`config.mk`:
```
export PLATFORM = asap7
export DESIGN_NAME = vga_tile_renderer
export DESIGN_NICKNAME = d
export VERILOG_FILES = /design/src/rtl/vga_tile_renderer.sv
export SDC_FILE = /design/constraint.sdc
export NUM_CORES = 1
export LEC_CHECK = 0
export BUFFER_PORTS_ARGS = -buffer_cell BUFx4_ASAP7_75t_R
export CAP_MARGIN = 20
export CELL_PAD_IN_SITES_DETAIL_PLACEMENT = 1
export CELL_PAD_IN_SITES_GLOBAL_PLACEMENT = 2
export CORE_UTILIZATION = 40
export CORNER = BC
export DETAILED_ROUTE_END_ITERATION = 8
export PLACE_DENSITY = 0.85
export RECOVER_POWER = 50
export SKIP_CTS_REPAIR_TIMING = 1
export SKIP_LAST_GASP = 1
export SYNTH_ARGS = -nofsm -noshare
export SYNTH_HDL_FRONTEND = slang
export SYNTH_SLANG_ARGS = --single-unit
```
`constraint.sdc`:
```
# times in ps, capacitances in fF
create_clock -name clk -period 350 [get_ports clk]
set_input_delay 52.5 -clock clk [delete_from_list [all_inputs] [get_ports clk]]
set_output_delay 52.5 -clock clk [all_outputs]
set_load 1 [all_outputs]
```
`src/rtl/vga_tile_renderer.sv`:
```
// VGA tile renderer: mode timing, per-pixel tile fetch, colour map, syncs.
// Ports: clk, reset(async low), state_in/score in; re, raddr, R/G/B_out, HSync, VSync, frame_tick out. Option: VGA_SCORE_OVERLAY_EN.
module vga_tile_renderer #(
  parameter int H_ACTIVE   = 640,
  parameter int H_FP       = 16,
  parameter int H_SYNC     = 96,
  parameter int H_BP       = 48,
  parameter int V_ACTIVE   = 480,
  parameter int V_FP       = 10,
  parameter int V_SYNC     = 2,
  parameter int V_BP       = 33,
  parameter int CLK_DIV    = 2,
  parameter int TILE_SHIFT = 4,
  parameter int GRID_COLS  = 40,
  parameter int GRID_ROWS  = 30,
  parameter int COLOR_W    = 4,
  parameter int ADDR_W     = 11
) (
  input  logic               clk,
  input  logic               reset,
  input  logic [7:0]         state_in,
  input  logic [9:0]         score,
  output logic               re,
  output logic [ADDR_W-1:0]  raddr,
  output logic [COLOR_W-1:0] R_out,
  output logic [COLOR_W-1:0] G_out,
  output logic [COLOR_W-1:0] B_out,
  output logic               HSync,
  output logic               VSync,
  output logic               frame_tick
);

  localparam int H_TOTAL = H_ACTIVE + H_FP + H_SYNC + H_BP;
  localparam int V_TOTAL = V_ACTIVE + V_FP + V_SYNC + V_BP;
  localparam int HW = $clog2(H_TOTAL);
  localparam int VW = $clog2(V_TOTAL);
  localparam int DW = $clog2(CLK_DIV);
  localparam int HS_BEG = H_ACTIVE + H_FP;
  localparam int HS_END = HS_BEG + H_SYNC;
  localparam int VS_BEG = V_ACTIVE + V_FP;
  localparam int VS_END = VS_BEG + V_SYNC;
  localparam logic [COLOR_W-1:0] C_ALL = '1;
  localparam logic [COLOR_W-1:0] C_DIM = COLOR_W'(1) << (COLOR_W - 1);

  logic [DW-1:0]      div_q, div_d;
  logic               pix_en;
  logic [HW-1:0]      hcnt_q, hcnt_d, dh_q;
  logic [VW-1:0]      vcnt_q, vcnt_d, dv_q;
  logic               re_q, re_d, fpend_q, fetched_q, vis_q;
  logic [ADDR_W-1:0]  raddr_q, raddr_d;
  logic [3:0]         tile_q, src;
  logic [COLOR_W-1:0] r_q, g_q, b_q, r_d, g_d, b_d;
  logic               hs_q, vs_q, hs_d, vs_d, tick_q, tick_d;
  logic               in_grid, h_wrap, v_wrap, fetched;
  int                 hc, vc, dhc, dvc, addr_full;

  function automatic logic [COLOR_W-1:0] chan(input logic on, input logic dim);
    if (!on) return '0;
    return dim ? C_DIM : C_ALL;
  endfunction

  assign pix_en = (div_q == DW'(CLK_DIV - 1));

  // Counter advance and fetch request for the current pixel.
  always_comb begin
    div_d = pix_en ? '0 : div_q + DW'(1);
    hc = int'(hcnt_q);
    vc = int'(vcnt_q);
    h_wrap = (hc == H_TOTAL - 1);
    v_wrap = (vc == V_TOTAL - 1);
    in_grid = (hc < H_ACTIVE) && (vc < V_ACTIVE) &&
              ((hc >> TILE_SHIFT) < GRID_COLS) &&
              ((vc >> TILE_SHIFT) < GRID_ROWS);
    addr_full = (vc >> TILE_SHIFT) * GRID_COLS + (hc >> TILE_SHIFT);
    hcnt_d = hcnt_q;
    vcnt_d = vcnt_q;
    if (pix_en) begin
      hcnt_d = h_wrap ? '0 : hcnt_q + HW'(1);
      if (h_wrap) vcnt_d = v_wrap ? '0 : vcnt_q + VW'(1);
    end
    tick_d = pix_en && h_wrap && (vc == V_ACTIVE - 1);
    re_d = pix_en && in_grid;
    raddr_d = re_d ? addr_full[ADDR_W-1:0] : raddr_q;
  end

`ifdef VGA_SCORE_OVERLAY_EN
  logic [9:0] score_q;
  always_ff @(posedge clk or negedge reset) begin
    if (!reset) score_q <= '0;
    else if (tick_d) score_q <= score;
  end
`else
  logic unused_score;
  assign unused_score = ^score;
`endif

  logic unused_hi;
  assign unused_hi = ^state_in[7:4];

  // Output stage for the pixel fetched one period earlier. With
  // CLK_DIV=2 the RAM data arrives on the same edge, hence the bypass.
  always_comb begin
    dhc = int'(dh_q);
    dvc = int'(dv_q);
    src = fpend_q ? state_in[3:0] : tile_q;
    fetched = fpend_q | fetched_q;
    r_d = chan(src[2], src[3]);
    g_d = chan(src[1], src[3]);
    b_d = chan(src[0], src[3]);
    if (!(vis_q && fetched)) begin
      r_d = '0;
      g_d = '0;
      b_d = '0;
    end
`ifdef VGA_SCORE_OVERLAY_EN
    if (dvc < 8 && dhc < H_ACTIVE) begin
      r_d = (dhc < 4 * int'(score_q)) ? C_ALL : '0;
      g_d = r_d;
      b_d = r_d;
    end
`endif
    hs_d = !(dhc >= HS_BEG && dhc < HS_END);
    vs_d = !(dvc >= VS_BEG && dvc < VS_END);
  end

  always_ff @(posedge clk or negedge reset) begin
    if (!reset) begin
      div_q     <= '0;
      hcnt_q    <= '0;
      vcnt_q    <= '0;
      re_q      <= 1'b0;
      raddr_q   <= '0;
      fpend_q   <= 1'b0;
      fetched_q <= 1'b0;
      tile_q    <= '0;
      dh_q      <= '0;
      dv_q      <= '0;
      vis_q     <= 1'b0;
      r_q       <= '0;
      g_q       <= '0;
      b_q       <= '0;
      hs_q      <= 1'b1;
      vs_q      <= 1'b1;
      tick_q    <= 1'b0;
    end else begin
      div_q   <= div_d;
      hcnt_q  <= hcnt_d;
      vcnt_q  <= vcnt_d;
      re_q    <= re_d;
      raddr_q <= raddr_d;
      fpend_q <= re_q;
      tick_q  <= tick_d;
      if (pix_en) begin
        r_q       <= r_d;
        g_q       <= g_d;
        b_q       <= b_d;
        hs_q      <= hs_d;
        vs_q      <= vs_d;
        dh_q      <= hcnt_q;
        dv_q      <= vcnt_q;
        vis_q     <= in_grid;
        fetched_q <= 1'b0;
      end else if (fpend_q) begin
        tile_q    <= state_in[3:0];
        fetched_q <= 1'b1;
      end
    end
  end

  assign re         = re_q;
  assign raddr      = raddr_q;
  assign R_out      = r_q;
  assign G_out      = g_q;
  assign B_out      = b_q;
  assign HSync      = hs_q;
  assign VSync      = vs_q;
  assign frame_tick = tick_q;

endmodule
```
==> flow_summary.ini, run 1 <==
[min_path]
hold_path.startpoint = state_in[2]
min_path_cells = 2
min_path_type = in2reg
worstHoldEndpoint = tile_q[2]

[critical_path]
required_ps = 382
r2r_cells = 9
setup.worst_path.start = vcnt_q[5]
crit_path_end_kind = register
worst-path-max-fanout = 9
r2r_start = vcnt_q[5]
criticalPathCategory = reg2reg
cp.arrival_ps = 315
ff2ff_setup_slack_ps = 67
start_kind = register
worstReg2RegEnd = raddr[9]

[power]
ir_worst_vdd_v = 0.00481
power.leakage_nw = 28.8
cellPowerDensity_nw_per_um2 = 7340

[floorplanning]
floorplan.initialDensity_pct = 41.2
rows = 40
fp.dieW_um = 13.0
fp.dieArea_sq_um = 170
dieHeight_um = 13.0
coreArea_sq_um = 118
ios = 47

[yosys]
ys_warn_count = 1
synth-async-reset-ratio_pct = 100
synth_cell_types = 31
syn_avg_cell_area_sq_um = 0.152
syn-cell-area_sq_um = 48.7
synth_area_leader_cell = DFFASRHQNx1
yosysTopAreaCellShare_pct = 49.8
yosysSeqAreaShare_pct = 49.8
synthCells = 320
synth.top_cells.by_count = 64 x DFFASRHQNx1, 39 x INVx1, 22 x NAND2x1
synth.most_common_cell = DFFASRHQNx1
ys_dominant_reg_cell = DFFASRHQNx1
synthTopCellsByArea = DFFASRHQNx1 50%, NAND2x1 3.9%, XNOR2x2 3.9%, OA21x2 3.8%, AND2x2 3.6%
synth_seq_cells = 64

[finish]
final_nets = 427
multi_input_area_sq_um = 20.7
nFillCells = 749
final_cells = 489
num_antenna_cells = 0
drive_above_1_share_pct = 28.4
synthToLayoutAreaGrowth_pct = 17.4
seq_area_sq_um = 24.3
utilization_pct = 48.3

[clock_tree]
clkLatencyLatePin_ps = 46
cts_tree = built
clk_pin_slew_worst_paths_ps = 16
clock-root-buffer = BUFx4
h-tree-depth = 3
cts_buffer_depth = 2
clock-sinks = 64
cts_made_buffers = 9

[place]
place_ws_ps = 70.3
port_buffers = 32
placed_cells = 473
place.gp.congestion = 0.489
dp_hpwl_um = 614

[sta]
slew_viol_final = 0
relSlewSlack_pct = 27.8
clock_skew_ps = 3.16
hold_violations = 0
rsz0062_at_grt = false
fin_crit_ps = 283
finalSetupTns_ps = 0
setup_viol = 0
max_freq_ghz = 3.53
fin_ws_ps = 66.8
max_slew.worst_pin.slew_ps = 231
min_period_over_period_pct = 80.9

[routing]
drt_wl_total_um = 848
antenna_left = 0
vias_per_cell = 6.16
drt-initial-drc-count = 79
routed-wl-m4_um = 60
avgRoutedWirePerCell_um = 1.73
top_layer = M5
route.detailed.drc = 0
drt_first_pass_iters = 3
vias = 3010
dr_wl_m3_um = 436
wirelength_m2_um = 327

[global_routing]
grt_pass1_vias = 3032
grt_max_degree = 65
grt_util_all_layers_pct = 6.72
grt-ovfl-total = 0
grt_pass1_wl_mm = 1.45

[run_status]
outcome = finished, final reports clean

[flow_run]
cap_violations = 0
-- layout by cell type (no fill, tap or decap), types with 3 or more instances in the layout --
cell type    instances
DFFASRHQNx1         64
BUFx4               40
TIEHIx1             64
XNOR2x2             12
NOR2x1              16
AO22x1               3
AND3x1               5
AND2x2              20
BUFx2                5
AND5x1               3
OAI21x1             11
OR3x1               12
FAx1                 3
XOR2x2              10
AO32x1               5
OA21x2              18
INVx1               39
AOI21x1             12
BUFx12               3
OR4x1               12
OR2x2                3
AO21x1              14
NAND2x1             22
-- layer usage --
layer  track usage [%]  vias to the layer above
M6                   0                        0
M7                   0                        -
M1                   -                     1144
M4                1.71                       25
M5                2.46                        0
M3                13.9                      114
M2                14.8                     1727
-- worst max-delay path by stage --
| stage | endpoint | slack (ps) | depth (start not counted) |
|---|---|---|---|
| final | raddr[9] | 67 | 9 |
| after global routing | raddr[6] | 58 | 7 |
| after CTS | raddr[9] | 67 | 9 |
| after detailed placement | raddr[9] | 70 | 9 |
| after global placement | raddr[9] | 73 | 9 |
| after floorplan | raddr[9] | 84 | 10 |
-- sequential cells by signal, indices dropped and copies added, names as in the netlist --
register,flops
B_out,2
G_out,2
HSync,1
R_out,2
VSync,1
dh_q,6
div_q,1
dv_q,9
fetched_q,1
fpend_q,1
frame_tick,1
hcnt_q,10
raddr,11
re,1
tile_q,4
vcnt_q,10
vis_q,1
-- cell type report --
type,instances,area share (%)
well taps,80,4.08
repair buffers,35,6.09
tie cells,64,4.89
inverters,39,2.98
flip-flops and latches,64,42.4
clock buffers,15,3.21
multi-input cells,191,36.2
clock inverters,1,0.127
-- per-stage QoR --
stage          instance area [sq um]  power (mW)  hold WS (ps)
2_1_floorplan                   51.5       0.184          26.7
3_3_place_gp                    55.3       0.196          33.1
3_5_place_dp                    55.3       0.196          33.5
4_1_cts                         57.2       0.423          23.1
5_1_grt                         57.2       0.434          21.9
6_report                        57.2       0.420          25.2
-- critical path, cell delays in order (launching register included) --
cell,delay (ps)
DFFASRHQNx1,65
XNOR2x2,39
OR3x1,23
INVx1,10
FAx1,19
XNOR2x2,26
XNOR2x2,26
XNOR2x2,23
AND3x1,19
OA31x2,20
-- kinds of logic after synthesis --
kind of cell	count (synthesis)	share of synthesized area (%)
adders and majority gates	4	1.53
DFF	64	49.8
buffers and inverters	64	7.63
AOI/OAI and AO/OA	69	15.8
and+or+nand+nor	96	17.9
xor gates and xnor gates	22	7.24
other	1	0.0898
-- report_power, final --
group          internal, mW  switching, mW  leakage (nW)
registers             0.168       0.000391          6.76
logic               0.00731         0.0161          20.5
clock network         0.131         0.0975          1.55
Power figures use the tool's default switching activity.
==> inputs of run 2 (changes only) <==
ABC_AREA = 1   (was default)
PLACE_DENSITY = 0.86   (was 0.85)
clock period = 294 ps   (was 350 ps; I/O delays follow)
==> run 2 against run 1 <==
Die area increased by 5.6%. Synthesized cell count increased by 12%. Final cell count increased by 9.4%. Wire length increased by 2.5%. Worst setup slack got worse by 49 ps. Power increased by 17%. Synthesized area increased by 6.7%. Critical endpoint is now raddr[10].
==> flow_summary.ini, run 2 <==
[run_status]
outcome = finished, final reports clean

[routing]
drt_first_pass_iters = 2
drt_wl_total_um = 869
wirelength_m2_um = 361
routed-wl-m4_um = 48
drt-initial-drc-count = 112
avgRoutedWirePerCell_um = 1.62
vias_per_cell = 5.98
route.detailed.drc = 0
dr_wl_m3_um = 427
vias = 3200
antenna_left = 0

[power]
pwr-share-clk_pct = 53.3
power.leakage_nw = 30.3
intPower_mw = 0.347
cellPowerDensity_nw_per_um2 = 8160
fin_total_pwr_mw = 0.492
netSwitchingFraction_pct = 29.4
p_sw_mw = 0.145
ir_worst_vdd_v = 0.00324
combPwrFrac_pct = 5.7
sequentialPowerShare_pct = 41.0

[floorplanning]
fp.dieW_um = 13.4
rows = 41
dieHeight_um = 13.4
ios = 47
fp.dieArea_sq_um = 180
floorplan.initialDensity_pct = 41.4
coreArea_sq_um = 126

[finish]
largest_reg_flops = 11
final_nets = 471
drive_above_1_share_pct = 22.1
nFillCells = 839
mostFrequentLayoutCells = 64 x DFFASRHQNx1, 64 x TIEHIx1, 59 x INVx1
fin_area_sq_um = 60.3
seq_area_sq_um = 24.3
synthToLayoutAreaGrowth_pct = 16.1
multi_input_area_sq_um = 22.6
num_antenna_cells = 0

[critical_path]
worstReg2RegEnd = raddr[10]
required_ps = 326
r2r_cells = 7
start_kind = register
worst-path-max-fanout = 7
crit_path_end_kind = register
ff2ff_setup_slack_ps = 18
crit_path_end = raddr[10]
setup.worst_path.start = vcnt_q[8]
cp.arrival_ps = 308
criticalPathCategory = reg2reg
r2r_start = vcnt_q[8]

[clock_tree]
h-tree-depth = 3
clock-root-buffer = BUFx4
clock-sinks = 64
cts_made_buffers = 9
cts_tree = built
clk_pin_slew_worst_paths_ps = 17
cts_buffer_depth = 2
clkLatencyLatePin_ps = 46

[sta]
rsz0062_at_grt = false
max_freq_ghz = 3.62
setup_viol = 0
relSlewSlack_pct = 28.8
hold_violations = 0
finalSetupTns_ps = 0
max_slew.worst_pin.slew_ps = 228
clock_skew_ps = 2.73
fin_crit_ps = 276
holdWs_ps = 31.4
slew_viol_final = 0
min_period_over_period_pct = 93.9

[min_path]
min_path_type = in2reg

[global_routing]
grt_pass1_vias = 3156
grt_max_degree = 65
grt_pass1_wl_mm = 1.48
grt-ovfl-total = 0
grt_util_all_layers_pct = 6.44

[yosys]
synth.most_common_cell = DFFASRHQNx1
synth_cell_types = 40
ys_dominant_reg_cell = DFFASRHQNx1
synth_area_leader_cell = DFFASRHQNx1
syn-cell-area_sq_um = 52.0
synth-async-reset-ratio_pct = 100
syn_avg_cell_area_sq_um = 0.145
synthCells = 359
yosysSeqAreaShare_pct = 46.7
yosysTopAreaCellShare_pct = 46.7
ys_warn_count = 1
synth.top_cells.by_count = 64 x DFFASRHQNx1, 58 x INVx1, 52 x NOR2x1
synth_seq_cells = 64
synthTopCellsByArea = DFFASRHQNx1 47%, NOR2x1 8.8%, AO21x1 6.6%, XOR2x2 4.9%, INVx1 4.9%

[place]
port_buffers = 32
place_area_sq_um = 58.6
dp_hpwl_um = 637
place.gp.congestion = 0.518

[flow_run]
cap_violations = 0
run 2: power by group through the flow:
stage / Clock (mW) / Sequential (mW) / Combinational (mW)
CTS: 0.266 / 0.202 / 0.0284
floorplan: 0 / 0.207 / 0.0146
finish: 0.262 / 0.202 / 0.0282
global route: 0.277 / 0.202 / 0.0306
detailed placement: 0 / 0.207 / 0.0284
global placement: 0 / 0.207 / 0.0282
run 2: stage by stage:
stage / setup slack [ps] / util (%) / cells
finish: 18.1 / 48.1 / 535
global route: 5.67 / 48.1 / 535
CTS: 18.2 / 48.1 / 535
detailed placement: 21.6 / 46.6 / 519
global placement: 27.1 / 46.6 / 519
floorplan: 43.6 / - / 422
run 2: worst min path at each step:
stage / startpoint / endpoint / slack (ps) / cells after the start
final: state_in[3] / tile_q[3] / 31 / 4
after global routing: state_in[3] / tile_q[3] / 32 / 4
after CTS: reset / vcnt_q[8] / 19 / 1
after detailed placement: re / fpend_q / 34 / 1
after global placement: re / fpend_q / 34 / 1
after floorplan: reset / HSync / 18 / 0
run 2: routing by layer:
metal	vias up	global-route usage, %	share of wire, %
M7	-	0	0
M5	0	2.61	3.7
M3	115	12.4	49
M1	1229	-	-
M2	1816	15.0	42
M6	0	0	0
M4	40	1.67	5.5
run 2: cell families after synthesis:
| kind of cell | Yosys count | share of synthesized area [%] |
|---|---|---|
| flops | 64 | 46.7 |
| compound gates | 73 | 14.4 |
| xor+xnor | 22 | 6.90 |
| other cells | 1 | 0.0842 |
| fa+ha+maj | 3 | 1.18 |
| buf+inv | 83 | 9.71 |
| simple gates | 113 | 21.1 |
run 2: cell type report:
type,count,area share (%)
clock buffers,13,2.61
clock inverters,3,0.459
inverters,61,4.54
multi-input cells,211,37.5
flip-flops and latches,64,40.2
well taps,82,3.96
tie cells,64,4.64
repair buffers,37,6.07
run 2: critical path: stages (launching register included):
cell         delay, ps
DFFASRHQNx1         68
NOR2x2              26
NOR2x1              19
FAx1                68
NOR3x2              34
NAND3x2             22
XOR2x1              10
OAI21x1              9
